$ cat config.mk
export PLATFORM = ihp-sg13g2
export DESIGN_NAME = egress_scheduler_flat
export DESIGN_NICKNAME = d
export VERILOG_FILES = /design/src/rtl/egress_scheduler_if.sv /design/src/rtl/egress_scheduler.sv /design/src/flat_wrapper.sv
export SDC_FILE = /design/constraint.sdc
export NUM_CORES = 1
export LEC_CHECK = 0
export ABC_AREA = 1
export BUFFER_PORTS_ARGS = -buffer_cell sg13g2_buf_2
export CAP_MARGIN = 20
export CORE_ASPECT_RATIO = 2
export CORE_UTILIZATION = 30
export DETAILED_ROUTE_END_ITERATION = 10
export PLACE_DENSITY = 0.6
export SYNTH_ARGS = -nofsm -noshare
export SYNTH_HDL_FRONTEND = slang
export SYNTH_SLANG_ARGS = --single-unit
$ cat constraint.sdc
create_clock -name clk_i -period 3.8 [get_ports clk_i]
set_input_delay 0 -clock clk_i [delete_from_list [all_inputs] [get_ports clk_i]]
set_output_delay 0 -clock clk_i [all_outputs]
set_load 0.01 [all_outputs]
$ cat src/rtl/egress_scheduler_if.sv
// Queue-side and lane-side signals of one egress_scheduler instance.
interface egress_scheduler_if #(
    parameter int P_N_REQ = 4
);
    logic                   link_up_i;
    logic [P_N_REQ-1:0]     q_frame_avail_i;
    logic [P_N_REQ-1:0]     q_empty_i;
    logic [9*P_N_REQ-1:0]   q_data_i;
    logic [P_N_REQ-1:0]     q_rd_o;
    logic [7:0]             tx_data_o;
    logic                   tx_ctrl_o;
    logic [P_N_REQ-1:0]     grant_o;
    logic                   busy_o;
    logic                   err_underrun_o;
    logic                   err_oversize_o;
    logic [15:0]            frame_cnt_o;

    // Scheduler side: consumes queue heads, drives the transmit lane.
    modport master (
        input  link_up_i, q_frame_avail_i, q_empty_i, q_data_i,
        output q_rd_o, tx_data_o, tx_ctrl_o, grant_o, busy_o,
               err_underrun_o, err_oversize_o, frame_cnt_o
    );

    // Environment side: queues and PHY.
    modport slave (
        output link_up_i, q_frame_avail_i, q_empty_i, q_data_i,
        input  q_rd_o, tx_data_o, tx_ctrl_o, grant_o, busy_o,
               err_underrun_o, err_oversize_o, frame_cnt_o
    );
endinterface

$ cat src/rtl/egress_scheduler.sv
// Frame-granular round-robin scheduler draining egress queues onto one TXD/TXC lane.
module egress_scheduler #(
    parameter int P_N_REQ     = 4,
    parameter int P_IFG       = 12,
    parameter int P_MAX_LEN   = 1522,
    parameter int P_LEN_WIDTH = 11
) (
    input  logic               clk_i,
    input  logic               rstn_i,
    egress_scheduler_if.master bus
);
    localparam int unsigned IDX_W = (P_N_REQ > 1) ? $clog2(P_N_REQ) : 1;
    localparam int unsigned GAP_W = (P_IFG > 1) ? $clog2(P_IFG) : 1;
    localparam int unsigned LEN_W = P_LEN_WIDTH;

    localparam logic [1:0] S_IDLE = 2'd0;
    localparam logic [1:0] S_SEND = 2'd1;
    localparam logic [1:0] S_GAP  = 2'd2;

    logic [1:0]         state, d_state;
    logic [IDX_W-1:0]   ptr, d_ptr;
    logic [LEN_W-1:0]   cnt, d_cnt;
    logic [GAP_W-1:0]   gcnt, d_gcnt;
    logic               bad, d_bad;
    logic [P_N_REQ-1:0] grant, d_grant;
    logic [7:0]         tx_data, d_tx_data;
    logic               tx_ctrl, d_tx_ctrl;
    logic               busy, d_busy;
    logic               err_u, d_err_u;
    logic               err_o, d_err_o;
    logic [15:0]        fcnt, d_fcnt;
    logic [P_N_REQ-1:0] q_rd_c;

    logic [8:0]         head [P_N_REQ];
    logic [P_N_REQ-1:0] req;
    logic               found;
    logic [IDX_W-1:0]   sel;
    logic [IDX_W-1:0]   cand;
    logic [7:0]         pop_byte;
    logic               pop_last;
    logic               owner_empty;

    // Next-state, pop strobe and next values of all registered outputs.
    always_comb begin
        d_state     = state;
        d_ptr       = ptr;
        d_cnt       = cnt;
        d_gcnt      = gcnt;
        d_bad       = bad;
        d_grant     = grant;
        d_tx_data   = tx_data;
        d_tx_ctrl   = 1'b0;
        d_err_u     = 1'b0;
        d_err_o     = 1'b0;
        d_fcnt      = fcnt;
        q_rd_c      = '0;
        found       = 1'b0;
        sel         = ptr;
        cand        = '0;
        for (int i = 0; i < P_N_REQ; i++) begin
            head[i] = bus.q_data_i[9*i +: 9];
        end
        req         = bus.q_frame_avail_i & {P_N_REQ{bus.link_up_i}};
        pop_byte    = head[ptr][7:0];
        pop_last    = head[ptr][8];
        owner_empty = bus.q_empty_i[ptr];

        case (state)
            S_IDLE: begin
                // Cyclic search starting just after the last owner.
                for (int i = 1; i <= P_N_REQ; i++) begin
                    cand = IDX_W'((int'(ptr) + i) % P_N_REQ);
                    if (!found && req[cand]) begin
                        found = 1'b1;
                        sel   = cand;
                    end
                end
                if (found) begin
                    d_state       = S_SEND;
                    d_ptr         = sel;
                    d_grant       = '0;
                    d_grant[sel]  = 1'b1;
                    d_cnt         = '0;
                    d_bad         = 1'b0;
                end
            end
            S_SEND: begin
                if (owner_empty) begin
                    d_err_u = 1'b1;
                end else begin
                    q_rd_c = grant;
                    if (cnt != '1) begin
                        d_cnt = cnt + 1'b1;
                    end
                    // Bytes past the length limit or during link loss are drained silently.
                    if (cnt < LEN_W'(P_MAX_LEN) && bus.link_up_i) begin
                        d_tx_ctrl = 1'b1;
                        d_tx_data = pop_byte;
                    end else begin
                        d_bad = 1'b1;
                    end
                    if (cnt == LEN_W'(P_MAX_LEN) && !pop_last) begin
                        d_err_o = 1'b1;
                    end
                    if (pop_last) begin
                        d_state = S_GAP;
                        d_grant = '0;
                        d_gcnt  = '0;
                        if (!d_bad && fcnt != 16'hFFFF) begin
                            d_fcnt = fcnt + 16'd1;
                        end
                    end
                end
            end
            S_GAP: begin
                if (gcnt == GAP_W'(P_IFG - 1)) begin
                    d_state = S_IDLE;
                end else begin
                    d_gcnt = gcnt + 1'b1;
                end
            end
            default: begin
                d_state = S_IDLE;
            end
        endcase

        d_busy = (d_state != S_IDLE);
    end

    // State and output registers.
    always_ff @(posedge clk_i or negedge rstn_i) begin
        if (!rstn_i) begin
            state   <= S_IDLE;
            ptr     <= IDX_W'(P_N_REQ - 1);
            cnt     <= '0;
            gcnt    <= '0;
            bad     <= 1'b0;
            grant   <= '0;
            tx_data <= '0;
            tx_ctrl <= 1'b0;
            busy    <= 1'b0;
            err_u   <= 1'b0;
            err_o   <= 1'b0;
            fcnt    <= '0;
        end else begin
            state   <= d_state;
            ptr     <= d_ptr;
            cnt     <= d_cnt;
            gcnt    <= d_gcnt;
            bad     <= d_bad;
            grant   <= d_grant;
            tx_data <= d_tx_data;
            tx_ctrl <= d_tx_ctrl;
            busy    <= d_busy;
            err_u   <= d_err_u;
            err_o   <= d_err_o;
            fcnt    <= d_fcnt;
        end
    end

    assign bus.q_rd_o         = q_rd_c;
    assign bus.tx_data_o      = tx_data;
    assign bus.tx_ctrl_o      = tx_ctrl;
    assign bus.grant_o        = grant;
    assign bus.busy_o         = busy;
    assign bus.err_underrun_o = err_u;
    assign bus.err_oversize_o = err_o;
    assign bus.frame_cnt_o    = fcnt;
endmodule

$ cat src/flat_wrapper.sv
// flat-port wrapper written by rule: the top's interface ports become plain ports
module egress_scheduler_flat 
#(
    parameter int P_N_REQ     = 4,
    parameter int P_IFG       = 12,
    parameter int P_MAX_LEN   = 1522,
    parameter int P_LEN_WIDTH = 11
)
  (clk_i, rstn_i, bus_link_up_i, bus_q_frame_avail_i, bus_q_empty_i, bus_q_data_i, bus_q_rd_o, bus_tx_data_o, bus_tx_ctrl_o, bus_grant_o, bus_busy_o, bus_err_underrun_o, bus_err_oversize_o, bus_frame_cnt_o);
  egress_scheduler_if #(.P_N_REQ(P_N_REQ)) bus_i ();
  input  logic clk_i;
  input  logic rstn_i;
  input wire logic [$bits(bus_i.link_up_i)-1:0] bus_link_up_i;
  input wire logic [$bits(bus_i.q_frame_avail_i)-1:0] bus_q_frame_avail_i;
  input wire logic [$bits(bus_i.q_empty_i)-1:0] bus_q_empty_i;
  input wire logic [$bits(bus_i.q_data_i)-1:0] bus_q_data_i;
  output wire logic [$bits(bus_i.q_rd_o)-1:0] bus_q_rd_o;
  output wire logic [$bits(bus_i.tx_data_o)-1:0] bus_tx_data_o;
  output wire logic [$bits(bus_i.tx_ctrl_o)-1:0] bus_tx_ctrl_o;
  output wire logic [$bits(bus_i.grant_o)-1:0] bus_grant_o;
  output wire logic [$bits(bus_i.busy_o)-1:0] bus_busy_o;
  output wire logic [$bits(bus_i.err_underrun_o)-1:0] bus_err_underrun_o;
  output wire logic [$bits(bus_i.err_oversize_o)-1:0] bus_err_oversize_o;
  output wire logic [$bits(bus_i.frame_cnt_o)-1:0] bus_frame_cnt_o;
  assign bus_i.link_up_i = bus_link_up_i;
  assign bus_i.q_frame_avail_i = bus_q_frame_avail_i;
  assign bus_i.q_empty_i = bus_q_empty_i;
  assign bus_i.q_data_i = bus_q_data_i;
  assign bus_q_rd_o = bus_i.q_rd_o;
  assign bus_tx_data_o = bus_i.tx_data_o;
  assign bus_tx_ctrl_o = bus_i.tx_ctrl_o;
  assign bus_grant_o = bus_i.grant_o;
  assign bus_busy_o = bus_i.busy_o;
  assign bus_err_underrun_o = bus_i.err_underrun_o;
  assign bus_err_oversize_o = bus_i.err_oversize_o;
  assign bus_frame_cnt_o = bus_i.frame_cnt_o;
  egress_scheduler #(.P_N_REQ(P_N_REQ), .P_IFG(P_IFG), .P_MAX_LEN(P_MAX_LEN), .P_LEN_WIDTH(P_LEN_WIDTH)) u_core (.clk_i(clk_i), .rstn_i(rstn_i), .bus(bus_i));
endmodule
==> report_table.html, run 1 <==
<table>
<tr><th>Metric</th><th>Value</th></tr>
<tr><th colspan="2">GRT</th></tr>
<tr><td>Overflow left after global routing</td><td>0</td></tr>
<tr><td>Global-route wire length before repair</td><td>18060 um</td></tr>
<tr><td>Pin count of the biggest net entering global routing</td><td>9</td></tr>
<tr><td>Total GRT Usage</td><td>5.543%</td></tr>
<tr><td>Initial antenna violation count</td><td>0</td></tr>
<tr><td>Vias in the first global route</td><td>2726</td></tr>
<tr><th colspan="2">Timing</th></tr>
<tr><td>Max frequency</td><td>0.5162 GHz</td></tr>
<tr><td>Final setup fails</td><td>0</td></tr>
<tr><td>Crit path time final</td><td>1937 ps</td></tr>
<tr><td>Worst slew margin relative to its limit</td><td>88.84%</td></tr>
<tr><td>Max-slew violations</td><td>0</td></tr>
<tr><td>RSZ-0062 raised after global routing</td><td>false</td></tr>
<tr><td>Final hold slack</td><td>28.11 ps</td></tr>
<tr><td>Slew @ Worst Pin</td><td>279.8 ps</td></tr>
<tr><td>Total count of hold-check failures in the final report</td><td>0</td></tr>
<tr><td>Final worst path period share</td><td>50.98%</td></tr>
<tr><td>Final setup skew</td><td>4.372 ps</td></tr>
<tr><td>Pins over their fanout limit</td><td>0</td></tr>
<tr><td>Final total negative setup slack</td><td>0 ps</td></tr>
<tr><th colspan="2">Routing</th></tr>
<tr><td>Routed length on Metal3</td><td>4487 um</td></tr>
<tr><td>Sum of routed wire segments on Metal2</td><td>6593 um</td></tr>
<tr><td>Avg WL per Cell</td><td>24.29 um</td></tr>
<tr><td>Via density per instance</td><td>5.744</td></tr>
<tr><td>Number of iterations in the first detailed-routing pass</td><td>4</td></tr>
<tr><td>DRC violation count after routing</td><td>0</td></tr>
<tr><td>Detail Route Antenna Nets</td><td>0</td></tr>
<tr><td>Vias after detailed routing</td><td>2711</td></tr>
<tr><td>Metal4 layer wire length in the routed design</td><td>384 um</td></tr>
<tr><td>Number of DRC violations after detailed-routing iteration 0</td><td>153</td></tr>
<tr><td>Post-Route WL</td><td>11470 um</td></tr>
<tr><th colspan="2">Die</th></tr>
<tr><td>Tapcells</td><td>0</td></tr>
<tr><td>Core Rows</td><td>50</td></tr>
<tr><td>Starting Density</td><td>30.36%</td></tr>
<tr><td>Total I/O pin count</td><td>83</td></tr>
<tr><td>Height of the die</td><td>225.7 um</td></tr>
<tr><td>Core area</td><td>0.01796 sq mm</td></tr>
<tr><td>Die Width</td><td>130.3 um</td></tr>
<tr><td>Floorplan die area</td><td>0.02942 sq mm</td></tr>
<tr><th colspan="2">Final layout</th></tr>
<tr><td>Area grow syn2layout</td><td>16.57%</td></tr>
<tr><td>Area occupied by registers</td><td>0.002547 sq mm</td></tr>
<tr><td>Multi-input logic area</td><td>0.002417 sq mm</td></tr>
<tr><td>Filler Cell Count</td><td>1201</td></tr>
<tr><td>Antenna Diode Count</td><td>0</td></tr>
<tr><td>Final cell count without fillers</td><td>472</td></tr>
<tr><td>NumNets Final</td><td>517</td></tr>
<tr><td>Proportion of layout cells with a drive suffix above 1</td><td>22.88%</td></tr>
<tr><th colspan="2">Hold path</th></tr>
<tr><td>Worst min-delay path category</td><td>in -&gt; async</td></tr>
<tr><th colspan="2">Synthesis</th></tr>
<tr><td>Gate Count Post-Synth</td><td>368</td></tr>
<tr><td>Register area share after synthesis</td><td>46.71%</td></tr>
<tr><td>Syn Std Cell Area</td><td>0.005454 sq mm</td></tr>
<tr><td>Syn_nets</td><td>415</td></tr>
<tr><td>Post-synthesis share of cell area spent on and, or, nand and nor gates</td><td>26.85%</td></tr>
<tr><td>Post-synthesis compound-gate area fraction</td><td>11.07%</td></tr>
<tr><td>Count of cell types in the netlist</td><td>32</td></tr>
<tr><td>Number of synthesized register bits</td><td>52</td></tr>
<tr><td>Syn_area_per_cell</td><td>14.82 sq um</td></tr>
<tr><td>Multiplexer fraction of the synthesized cell area</td><td>2.661%</td></tr>
<tr><td>Area share of xor/xnor cells in the synthesized design</td><td>3.726%</td></tr>
<tr><td>Dominant combinational cell family by area after synthesis</td><td>simple AND/OR/NAND/NOR gates</td></tr>
<tr><td>Total of warnings raised by yosys</td><td>1</td></tr>
<tr><th colspan="2">Power</th></tr>
<tr><td>NetSw</td><td>0.6430 mW</td></tr>
<tr><td>Combinational share of power</td><td>34.8%</td></tr>
<tr><td>Leak</td><td>747.7 nW</td></tr>
<tr><td>PwrDens</td><td>322.9 mW/mm^2</td></tr>
<tr><td>IR drop worst, VDD</td><td>3.192 mV</td></tr>
<tr><td>Clk network pwr share</td><td>15.2%</td></tr>
<tr><td>Fraction of power spent switching nets</td><td>31.32%</td></tr>
<tr><td>Power Internal</td><td>1.409 mW</td></tr>
<tr><td>Sequential power share</td><td>50.0%</td></tr>
<tr><th colspan="2">Critical path</th></tr>
<tr><td>Slowest stage cell on the critical path</td><td>dfrbpq_1</td></tr>
<tr><td>R2r endpoint</td><td>u_core.cnt[7]</td></tr>
<tr><td>CP required</td><td>3850 ps</td></tr>
<tr><td>Worst endpoint data arrival time</td><td>1980 ps</td></tr>
<tr><td>Sort of element at the end of the critical path</td><td>flip-flop</td></tr>
<tr><td>Cells along the critical path</td><td>buf_1 &gt; buf_1 &gt; nand3_1 &gt; nor2b_1 &gt; nand2_1 &gt; nand3_1 &gt; nand3_1 &gt; nand2_2 &gt; nand2_1 &gt; nand2_2 &gt; buf_1 &gt; o21ai_1</td></tr>
<tr><td>Critical Path Source Type</td><td>flip-flop</td></tr>
<tr><td>Largest stage delay on the critical path</td><td>340 ps</td></tr>
<tr><td>Crit Path Category</td><td>reg -&gt; reg</td></tr>
<tr><td>Max FO, Critical Path</td><td>8</td></tr>
<tr><td>Worst reg-to-reg path cell count</td><td>12</td></tr>
<tr><td>Slack of the worst reg-to-reg path</td><td>1860 ps</td></tr>
<tr><td>Startpoint of the lowest-slack register-to-register path</td><td>u_core.ptr[0]</td></tr>
<tr><th colspan="2">CTS</th></tr>
<tr><td>Clock Pin Slew Worst Setup and Hold Paths</td><td>30 ps</td></tr>
<tr><td>Total clock sinks</td><td>52</td></tr>
<tr><td>Total of hold buffers inserted after clock tree synthesis</td><td>0</td></tr>
<tr><td>Total CTS buffers</td><td>9</td></tr>
<tr><td>Deepest level of the CTS H-tree</td><td>3</td></tr>
<tr><td>Number of cells upsized or downsized after cts</td><td>0</td></tr>
<tr><td>Total setup buffers inserted after CTS</td><td>0</td></tr>
<tr><td>Clock tree from TritonCTS</td><td>built</td></tr>
<tr><td>CTS max path bufs</td><td>2</td></tr>
<tr><td>Clock root buffer</td><td>buf_8</td></tr>
<tr><td>Insertion delay of the later-clocked pin in the worst-skew pair</td><td>180 ps</td></tr>
<tr><th colspan="2">Run</th></tr>
<tr><td>MaxCap Viol Count</td><td>0</td></tr>
<tr><th colspan="2">Outcome</th></tr>
<tr><td>Status</td><td>finished, final reports clean</td></tr>
<tr><th colspan="2">Placed design</th></tr>
<tr><td>Number of port buffers</td><td>82</td></tr>
<tr><td>Placed cells</td><td>459</td></tr>
<tr><td>Placer's final routability congestion estimate</td><td>0.5401</td></tr>
<tr><td>HPWL after DPL</td><td>9553 um</td></tr>
</table>
[placed cells by master, fill, tap and decap left out, types with 9 or more instances in the layout]
| cell type | synthesis | final |
|---|---|---|
| o21ai_1 | 24 | 24 |
| a21oi_1 | 30 | 30 |
| inv_1 | 40 | 44 |
| nand2_1 | 71 | 71 |
| buf_2 | 0 | 82 |
| nor2b_1 | 12 | 12 |
| nand3_1 | 24 | 24 |
| buf_1 | 5 | 21 |
| xnor2_1 | 13 | 13 |
| dfrbpq_1 | 52 | 52 |
| buf_8 | 3 | 9 |
| nor2_1 | 36 | 36 |
[cell usage after synthesis]
| master | number | share of area [%] |
|---|---|---|
| mux2_1 | 8 | 2.7 |
| buf_4 | 2 | 0.53 |
| a21o_1 | 1 | 0.23 |
| nand2_2 | 5 | 1.0 |
| or2_1 | 1 | 0.17 |
| nor2_2 | 3 | 0.60 |
| nand2b_2 | 1 | 0.27 |
| nand2b_1 | 6 | 1.0 |
| nand2_1 | 71 | 9.4 |
| xor2_1 | 1 | 0.27 |
| nor2b_2 | 2 | 0.47 |
| buf_8 | 3 | 1.3 |
| nor2b_1 | 12 | 2.0 |
| nand3_1 | 24 | 4.0 |
| nor3_1 | 7 | 1.2 |
| nor2_1 | 36 | 4.8 |
| buf_1 | 5 | 0.67 |
| a21oi_2 | 1 | 0.27 |
| inv_16 | 1 | 0.63 |
| buf_16 | 2 | 1.7 |
| xnor2_1 | 13 | 3.5 |
| nor4_1 | 1 | 0.20 |
| o21ai_1 | 24 | 4.0 |
| nor4_2 | 1 | 0.40 |
| nand4_1 | 3 | 0.60 |
| nor3_2 | 2 | 0.60 |
| and2_1 | 1 | 0.17 |
| a22oi_1 | 8 | 1.6 |
| dfrbpq_1 | 52 | 47 |
| a21oi_1 | 30 | 5.0 |
| inv_1 | 40 | 4.0 |
| inv_4 | 1 | 0.20 |
[cell families after synthesis]
family / after synthesis
xor+xnor: 14
buf+inv: 54
compound gates: 64
simple gates: 176
mux: 8
flops: 52
[flip-flops by register name, summed over array words and instances, names as in the netlist, 2 cells and up]
name / count
u_core.bus.frame_cnt_o: 16
u_core.cnt: 11
u_core.bus.tx_data_o: 8
u_core.bus.grant_o: 4
u_core.gcnt: 4
u_core.ptr: 2
u_core.state: 2
[routing by layer]
metal | GRT usage (%) | part of all wire (%)
Metal5 | 0 | 0
Metal2 | 16.29 | 58
Metal4 | 0.2236 | 3.3
Metal3 | 6.952 | 39
[power groups by stage]
stage / clock [mW] / combinational (mW) / sequential, mW
6_report: 0.312 / 0.714 / 1.03
5_1_grt: 0.340 / 0.816 / 1.04
4_1_cts: 0.321 / 0.729 / 1.03
3_5_place_dp: 0 / 0.725 / 1.04
3_3_place_gp: 0 / 0.714 / 1.03
2_1_floorplan: 0 / 0.553 / 1.03
[worst max-delay path by stage]
stage / cells past startpoint / from / slack (ps) / to
6_report: 12 / u_core.ptr[0] / 1860 / u_core.cnt[7]
5_1_grt: 13 / u_core.ptr[0] / 1630 / u_core.cnt[3]
4_1_cts: 11 / u_core.ptr[0] / 1820 / u_core.bus.frame_cnt_o[9]
3_5_place_dp: 11 / u_core.ptr[0] / 1850 / u_core.bus.frame_cnt_o[9]
3_3_place_gp: 11 / u_core.ptr[0] / 1870 / u_core.bus.frame_cnt_o[9]
2_1_floorplan: 12 / u_core.ptr[0] / 2490 / u_core.bus.frame_cnt_o[9]
[worst max-delay path, delay by kind of cell (launching register included)]
| family | cells | cell delay, ps |
|---|---|---|
| compound gates | 1 | 120 |
| buf+inv | 3 | 560 |
| flops | 1 | 340 |
| simple gates | 8 | 790 |
[metrics by stage]
step	setup WS, ps	power (mW)	instance area [sq um]	util [%]
detailed placement	1846	1.760	6124	34.09
finish	1863	2.053	6358	35.39
CTS	1820	2.080	6358	35.39
floorplan	2488	1.582	5454	-
global placement	1867	1.749	6124	34.09
global route	1630	2.200	6358	35.39
[final cells by class]
class	instances	area share (%)
sequential	52	40.07
multi-input combinational	262	38.01
timing repair buffer	103	14.10
inverter	42	4.138
clock buffer	9	3.339
clock inverter	4	0.3425
Power figures use the tool's default switching activity.
==> inputs of run 2 (changes only) <==
--- a/config.mk
+++ b/config.mk
@@ -11,7 +11,7 @@
 export CORE_ASPECT_RATIO = 2
 export CORE_UTILIZATION = 30
 export DETAILED_ROUTE_END_ITERATION = 10
-export PLACE_DENSITY = 0.6
+export PLACE_DENSITY = 0.62
 export SYNTH_ARGS = -nofsm -noshare
 export SYNTH_HDL_FRONTEND = slang
 export SYNTH_SLANG_ARGS = --single-unit
==> constraint.sdc (replaced) <==
create_clock -name clk_i -period 1.6 [get_ports clk_i]
set_input_delay 0 -clock clk_i [delete_from_list [all_inputs] [get_ports clk_i]]
set_output_delay 0 -clock clk_i [all_outputs]
set_load 0.01 [all_outputs]
==> run 2 against run 1 <==
Effect of this change:
- global-route usage fell by 0.24 points
- clock skew fell by 1.2 ps
- sequential power up 130%
- design area grew 2.8%
- utilization is 0.98 points higher
- wire length fell by 0.51%
- final cell count is 4.0% higher
- die area did not move
- sequential cell count did not move
- worst hold slack improved by 3.5 ps
- clock-buffer cell count is the same
- combinational power rose to 2.6 times the previous value
- critical path type unchanged
==> report_table.html, run 2 (synthesis gave the netlist of run 1 again) <==
<table>
<tr><th>Metric</th><th>Value</th></tr>
<tr><th colspan="2">Routing</th></tr>
<tr><td>Detail Route Antenna Nets</td><td>0</td></tr>
<tr><td>Number of DRC violations after detailed-routing iteration 0</td><td>140</td></tr>
<tr><td>Via density per instance</td><td>5.686</td></tr>
<tr><td>Number of iterations in the first detailed-routing pass</td><td>4</td></tr>
<tr><td>Avg WL per Cell</td><td>23.23 um</td></tr>
<tr><td>DRC violation count after routing</td><td>0</td></tr>
<tr><td>Post-Route WL</td><td>11410 um</td></tr>
<tr><td>Vias after detailed routing</td><td>2792</td></tr>
<tr><th colspan="2">Timing</th></tr>
<tr><td>Final total negative setup slack</td><td>0 ps</td></tr>
<tr><td>Total count of hold-check failures in the final report</td><td>0</td></tr>
<tr><td>RSZ-0062 raised after global routing</td><td>false</td></tr>
<tr><td>Final setup fails</td><td>0</td></tr>
<tr><td>Max-slew violations</td><td>0</td></tr>
<tr><td>Crit path time final</td><td>1462 ps</td></tr>
<tr><td>Final worst path period share</td><td>91.35%</td></tr>
<tr><td>Slew @ Worst Pin</td><td>250.2 ps</td></tr>
<tr><td>Final setup skew</td><td>3.152 ps</td></tr>
<tr><td>Worst slew margin relative to its limit</td><td>90.02%</td></tr>
<tr><td>Max frequency</td><td>0.6842 GHz</td></tr>
<tr><td>Pins over their fanout limit</td><td>0</td></tr>
<tr><td>Post-layout worst setup margin</td><td>138.4 ps</td></tr>
<tr><th colspan="2">Power</th></tr>
<tr><td>PwrDens</td><td>765.4 mW/mm^2</td></tr>
<tr><td>Power Internal</td><td>3.436 mW</td></tr>
<tr><td>Sequential power share</td><td>48.4%</td></tr>
<tr><td>NetSw</td><td>1.565 mW</td></tr>
<tr><td>Clk network pwr share</td><td>14.8%</td></tr>
<tr><td>Leak</td><td>741.9 nW</td></tr>
<tr><td>IR drop worst, VDD</td><td>11.20 mV</td></tr>
<tr><td>Fraction of power spent switching nets</td><td>31.29%</td></tr>
<tr><td>Combinational share of power</td><td>36.8%</td></tr>
<tr><th colspan="2">Final layout</th></tr>
<tr><td>Antenna Diode Count</td><td>0</td></tr>
<tr><td>Area grow syn2layout</td><td>19.79%</td></tr>
<tr><td>Max FFs per register</td><td>16</td></tr>
<tr><td>Multi-input logic area</td><td>0.002420 sq mm</td></tr>
<tr><td>Proportion of layout cells with a drive suffix above 1</td><td>24.24%</td></tr>
<tr><td>Filler Cell Count</td><td>1185</td></tr>
<tr><td>Most common cell after layout, fill and taps aside</td><td>buf_2</td></tr>
<tr><td>Most frequent cells in the layout</td><td>buf_2 (88), nand2_1 (71), dfrbpq_1 (52)</td></tr>
<tr><td>Area occupied by registers</td><td>0.002547 sq mm</td></tr>
<tr><td>NumNets Final</td><td>536</td></tr>
<tr><th colspan="2">GRT</th></tr>
<tr><td>Vias in the first global route</td><td>2646</td></tr>
<tr><td>Initial antenna violation count</td><td>0</td></tr>
<tr><td>Pin count of the biggest net entering global routing</td><td>9</td></tr>
<tr><td>Overflow left after global routing</td><td>0</td></tr>
<tr><td>Total GRT Usage</td><td>5.307%</td></tr>
<tr><td>Global-route wire length before repair</td><td>17470 um</td></tr>
<tr><th colspan="2">Critical path</th></tr>
<tr><td>Largest stage delay on the critical path</td><td>180 ps</td></tr>
<tr><td>CP required</td><td>1650 ps</td></tr>
<tr><td>Crit Path Category</td><td>reg -&gt; reg</td></tr>
<tr><td>Worst endpoint data arrival time</td><td>1510 ps</td></tr>
<tr><td>Critical Path Source Type</td><td>flip-flop</td></tr>
<tr><td>Gate family responsible for the most delay along the worst path</td><td>simple AND/OR/NAND/NOR gates</td></tr>
<tr><td>Sort of element at the end of the critical path</td><td>flip-flop</td></tr>
<tr><td>Cells along the critical path</td><td>buf_4 &gt; inv_16 &gt; buf_2 &gt; nand3_1 &gt; o21ai_1 &gt; nand2_1 &gt; nand3_1 &gt; nand3_1 &gt; nand2_2 &gt; nand2_1 &gt; nand2_2 &gt; buf_2 &gt; nand2_1 &gt; o21ai_1</td></tr>
<tr><td>Slowest stage cell on the critical path</td><td>dfrbpq_1</td></tr>
<tr><td>Number of buffers and inverters on the critical path</td><td>4</td></tr>
<tr><td>Worst reg-to-reg path cell count</td><td>14</td></tr>
<tr><td>Max FO, Critical Path</td><td>8</td></tr>
<tr><td>Path length in cells of the critical path</td><td>14</td></tr>
<tr><th colspan="2">CTS</th></tr>
<tr><td>Total CTS buffers</td><td>9</td></tr>
<tr><td>CTS max path bufs</td><td>2</td></tr>
<tr><td>Deepest level of the CTS H-tree</td><td>3</td></tr>
<tr><td>Total clock sinks</td><td>52</td></tr>
<tr><td>Total of hold buffers inserted after clock tree synthesis</td><td>0</td></tr>
<tr><td>Clock tree from TritonCTS</td><td>built</td></tr>
<tr><td>Insertion delay of the later-clocked pin in the worst-skew pair</td><td>170 ps</td></tr>
<tr><td>Clock root buffer</td><td>buf_8</td></tr>
<tr><td>Clock Pin Slew Worst Setup and Hold Paths</td><td>30 ps</td></tr>
<tr><th colspan="2">Placed design</th></tr>
<tr><td>HPWL after DPL</td><td>9516 um</td></tr>
<tr><td>Number of port buffers</td><td>82</td></tr>
<tr><td>Placer's final routability congestion estimate</td><td>0.5468</td></tr>
<tr><td>Post-placement setup slack</td><td>83.43 ps</td></tr>
<tr><th colspan="2">Die</th></tr>
<tr><td>Tapcells</td><td>0</td></tr>
<tr><td>Total I/O pin count</td><td>83</td></tr>
<tr><td>Die Width</td><td>130.3 um</td></tr>
<tr><td>Core area</td><td>0.01796 sq mm</td></tr>
<tr><td>Core Rows</td><td>50</td></tr>
<tr><td>Height of the die</td><td>225.7 um</td></tr>
<tr><td>Floorplan die area</td><td>0.02942 sq mm</td></tr>
<tr><td>Starting Density</td><td>30.36%</td></tr>
<tr><th colspan="2">Hold path</th></tr>
<tr><td>Worst min-delay path category</td><td>in -&gt; async</td></tr>
<tr><th colspan="2">Outcome</th></tr>
<tr><td>Status</td><td>finished, final reports clean</td></tr>
<tr><th colspan="2">Run</th></tr>
<tr><td>MaxCap Viol Count</td><td>0</td></tr>
</table>
[run 2: worst paths after layout]
kind                                             from                          to  slack, ps
min                                            rstn_i               u_core.cnt[3]         30
max                                     u_core.ptr[0]               u_core.cnt[4]        140
min reg2reg                u_core.bus.frame_cnt_o[10]  u_core.bus.frame_cnt_o[10]        290
max reg2reg                             u_core.ptr[0]               u_core.cnt[4]        140
min in group clk_i                   bus_q_empty_i[0]   u_core.bus.err_oversize_o        110
max in group asynchronous                      rstn_i              u_core.gcnt[2]       1060
[run 2: power by group through the flow]
stage	Sequential, mW	Clock, mW	Combinational [mW]
floorplan	2.44	0	1.31
global placement	2.43	0	1.77
detailed placement	2.44	0	1.81
CTS	2.42	0.758	1.82
global route	2.45	0.809	2.05
finish	2.42	0.740	1.84
[run 2: layout make-up]
cell class | instances | share of cell area [%]
clock buffer | 9 | 3.249
clock inverter | 4 | 0.3332
inverter | 42 | 4.054
multi-input combinational | 262 | 37.05
sequential | 52 | 38.99
timing repair buffer | 122 | 16.33
[run 2: routing by layer]
layer,wire length (um),GRT usage (%)
Metal4,363,0
Metal3,4431,6.976
Metal2,6611,15.38
Metal5,0,0
[run 2: per-stage QoR]
step	utilization [%]	hold WS [ps]	cell area, sq um	cells	total power, mW
after floorplan	-	97.01	5454	368	3.757
after global placement	34.84	222.9	6258	475	4.207
after detailed placement	34.84	224.6	6258	475	4.247
after CTS	36.14	31.49	6492	488	5.001
after global routing	36.37	24.89	6534	491	5.310
final	36.37	31.59	6534	491	5.001
[run 2: what timing repair did]
item,in CTS,in global routing
setup buffers,0,3
setup endpoints to repair,0,22
gates resized for setup,0,8
==> inputs of run 3 (changes only) <==
--- a/config.mk
+++ b/config.mk
@@ -9,9 +9,9 @@
 export BUFFER_PORTS_ARGS = -buffer_cell sg13g2_buf_2
 export CAP_MARGIN = 20
 export CORE_ASPECT_RATIO = 2
+export CORE_MARGIN = 20
 export CORE_UTILIZATION = 30
 export DETAILED_ROUTE_END_ITERATION = 10
-export PLACE_DENSITY = 0.62
 export SYNTH_ARGS = -nofsm -noshare
 export SYNTH_HDL_FRONTEND = slang
 export SYNTH_SLANG_ARGS = --single-unit
==> run 3 against run 2 <==
Effect of this change:
- global-route usage grew 0.088 points
- final cell count shrank 0.20%
- critical path type unchanged
- clock power barely moved
- via count decreased by 0.86%
- sequential cell count is the same
==> report_table.html, run 3 (synthesis gave the netlist of run 1 again) <==
<table>
<tr><th>Metric</th><th>Value</th></tr>
<tr><th colspan="2">Routing</th></tr>
<tr><td>Avg WL per Cell</td><td>24.45 um</td></tr>
<tr><td>Number of DRC violations after detailed-routing iteration 0</td><td>168</td></tr>
<tr><td>Routed length on Metal3</td><td>4656 um</td></tr>
<tr><td>Via density per instance</td><td>5.649</td></tr>
<tr><td>Number of iterations in the first detailed-routing pass</td><td>4</td></tr>
<tr><td>Metal4 layer wire length in the routed design</td><td>294 um</td></tr>
<tr><td>Detail Route Antenna Nets</td><td>0</td></tr>
<tr><td>Sum of routed wire segments on Metal2</td><td>7029 um</td></tr>
<tr><td>Vias after detailed routing</td><td>2768</td></tr>
<tr><td>Post-Route WL</td><td>11980 um</td></tr>
<tr><td>DRC violation count after routing</td><td>0</td></tr>
<tr><th colspan="2">Timing</th></tr>
<tr><td>Final total negative setup slack</td><td>0 ps</td></tr>
<tr><td>Pins over their fanout limit</td><td>0</td></tr>
<tr><td>Worst slew margin relative to its limit</td><td>90.26%</td></tr>
<tr><td>Final worst path period share</td><td>91.30%</td></tr>
<tr><td>Total count of hold-check failures in the final report</td><td>0</td></tr>
<tr><td>Final setup skew</td><td>2.430 ps</td></tr>
<tr><td>Slew @ Worst Pin</td><td>244.2 ps</td></tr>
<tr><td>Crit path time final</td><td>1461 ps</td></tr>
<tr><td>Post-layout worst setup margin</td><td>139.3 ps</td></tr>
<tr><td>RSZ-0062 raised after global routing</td><td>false</td></tr>
<tr><td>Max frequency</td><td>0.6846 GHz</td></tr>
<tr><td>Final setup fails</td><td>0</td></tr>
<tr><td>Max-slew violations</td><td>0</td></tr>
<tr><th colspan="2">Critical path</th></tr>
<tr><td>Critical Path Source Type</td><td>flip-flop</td></tr>
<tr><td>Startpoint of the lowest-slack register-to-register path</td><td>u_core.ptr[0]</td></tr>
<tr><td>Worst endpoint data arrival time</td><td>1520 ps</td></tr>
<tr><td>Critical path origin</td><td>u_core.ptr[0]</td></tr>
<tr><td>CP required</td><td>1660 ps</td></tr>
<tr><td>Crit Path Category</td><td>reg -&gt; reg</td></tr>
<tr><td>Largest stage delay on the critical path</td><td>190 ps</td></tr>
<tr><td>Number of buffers and inverters on the critical path</td><td>4</td></tr>
<tr><td>Slowest stage cell on the critical path</td><td>dfrbpq_1</td></tr>
<tr><td>Dominant cell type by count on the critical path</td><td>nand2_1</td></tr>
<tr><td>Gate family responsible for the most delay along the worst path</td><td>simple AND/OR/NAND/NOR gates</td></tr>
<tr><td>Max FO, Critical Path</td><td>8</td></tr>
<tr><td>Cells along the critical path</td><td>buf_8 &gt; inv_16 &gt; buf_1 &gt; nand3_1 &gt; o21ai_1 &gt; nand2_1 &gt; nand3_1 &gt; buf_1 &gt; nand2_1 &gt; xnor2_1 &gt; nor2b_2 &gt; nand2_1 &gt; nand2_1</td></tr>
<tr><td>Sort of element at the end of the critical path</td><td>flip-flop</td></tr>
<tr><th colspan="2">Final layout</th></tr>
<tr><td>Most frequent cells in the layout</td><td>buf_2 (86), nand2_1 (70), dfrbpq_1 (52)</td></tr>
<tr><td>NumNets Final</td><td>535</td></tr>
<tr><td>Proportion of layout cells with a drive suffix above 1</td><td>24.29%</td></tr>
<tr><td>Filler Cell Count</td><td>1164</td></tr>
<tr><td>Max FFs per register</td><td>16</td></tr>
<tr><td>Area grow syn2layout</td><td>20.06%</td></tr>
<tr><td>Most common cell after layout, fill and taps aside</td><td>buf_2</td></tr>
<tr><td>Antenna Diode Count</td><td>0</td></tr>
<tr><th colspan="2">Power</th></tr>
<tr><td>Leak</td><td>715.5 nW</td></tr>
<tr><td>PwrDens</td><td>774.1 mW/mm^2</td></tr>
<tr><td>IR drop worst, VDD</td><td>20.25 mV</td></tr>
<tr><th colspan="2">GRT</th></tr>
<tr><td>Total GRT Usage</td><td>5.395%</td></tr>
<tr><td>Global-route wire length before repair</td><td>18450 um</td></tr>
<tr><td>Vias in the first global route</td><td>2755</td></tr>
<tr><td>Initial antenna violation count</td><td>0</td></tr>
<tr><td>Pin count of the biggest net entering global routing</td><td>9</td></tr>
<tr><td>Overflow left after global routing</td><td>0</td></tr>
<tr><th colspan="2">CTS</th></tr>
<tr><td>Deepest level of the CTS H-tree</td><td>3</td></tr>
<tr><td>Clock root buffer</td><td>buf_8</td></tr>
<tr><td>Clock Pin Slew Worst Setup and Hold Paths</td><td>30 ps</td></tr>
<tr><td>Clock tree from TritonCTS</td><td>built</td></tr>
<tr><td>CTS max path bufs</td><td>2</td></tr>
<tr><td>Total CTS buffers</td><td>9</td></tr>
<tr><td>Total of hold buffers inserted after clock tree synthesis</td><td>0</td></tr>
<tr><td>Total clock sinks</td><td>52</td></tr>
<tr><td>Insertion delay of the later-clocked pin in the worst-skew pair</td><td>180 ps</td></tr>
<tr><th colspan="2">Die</th></tr>
<tr><td>Core Rows</td><td>49</td></tr>
<tr><td>Core area</td><td>0.01760 sq mm</td></tr>
<tr><td>Height of the die</td><td>230.7 um</td></tr>
<tr><td>Die Width</td><td>135.3 um</td></tr>
<tr><td>Total I/O pin count</td><td>83</td></tr>
<tr><td>Floorplan die area</td><td>0.03122 sq mm</td></tr>
<tr><td>Starting Density</td><td>30.98%</td></tr>
<tr><td>Tapcells</td><td>0</td></tr>
<tr><th colspan="2">Placed design</th></tr>
<tr><td>Post-placement setup slack</td><td>90.26 ps</td></tr>
<tr><td>HPWL after DPL</td><td>10080 um</td></tr>
<tr><td>Placer's final routability congestion estimate</td><td>0.4793</td></tr>
<tr><td>Number of port buffers</td><td>82</td></tr>
<tr><th colspan="2">Outcome</th></tr>
<tr><td>Status</td><td>finished, final reports clean</td></tr>
<tr><th colspan="2">Hold path</th></tr>
<tr><td>Worst min-delay path category</td><td>in -&gt; async</td></tr>
<tr><th colspan="2">Run</th></tr>
<tr><td>MaxCap Viol Count</td><td>0</td></tr>
</table>
run 3: cell count changes in the layout (fill, tap and decap cells not counted), sizes merged:
| cell | before | now |
|---|---|---|
| buf | 131 | 130 |
run 3: path summary, 6_finish.rpt:
path	cells after the start	endpoint	slack, ps
worst max-delay path	13	u_core.bus.grant_o[3]	140
worst min-delay path	1	u_core.bus.frame_cnt_o[11]	50
worst max register to register	13	u_core.bus.grant_o[3]	140
worst min register to register	1	u_core.bus.frame_cnt_o[8]	290
max in group asynchronous	3	u_core.cnt[5]	990
min in group clk_i	4	u_core.bus.err_oversize_o	100
run 3: where the power goes:
group | switching [mW] | total, mW | internal, mW
sequential | 0.146 | 2.42 | 2.27
clock | 0.320 | 0.742 | 0.421
combinational | 1.13 | 1.91 | 0.783
total | 1.59 | 5.07 | 3.47
run 3: metal layers:
layer   part of all wire (%)  vias up  track usage, %
Metal5                     0        -               0
Metal4                   2.5        0               0
Metal3                    39       35           7.099
Metal2                    59     1249           15.31
Metal1                     -     1484               -
run 3: cell type report:
cell class / instances / area (sq um) / share of cell area [%]
inverters: 42 / 264.9 / 4.045
clock inverters: 4 / 21.77 / 0.3325
repair buffers: 121 / 1067 / 16.29
clock buffers: 9 / 212.3 / 3.242
multi-input cells: 262 / 2435 / 37.18
flip-flops and latches: 52 / 2547 / 38.90
run 3: what timing repair did:
action | in CTS | in global routing
setup endpoints to repair | 0 | 13
resized for setup | 0 | 7
setup buffers | 0 | 3
run 3: through the flow:
stage	utilization (%)	instance area, sq um	power, mW	hold WS, ps	std cells
finish	37.20	6548	5.069	51.65	490
global route	37.20	6548	5.407	32.40	490
CTS	36.94	6503	5.071	39.33	487
detailed placement	35.61	6269	4.311	234.6	474
global placement	35.61	6269	4.270	234.1	474
floorplan	-	5454	3.757	97.01	368
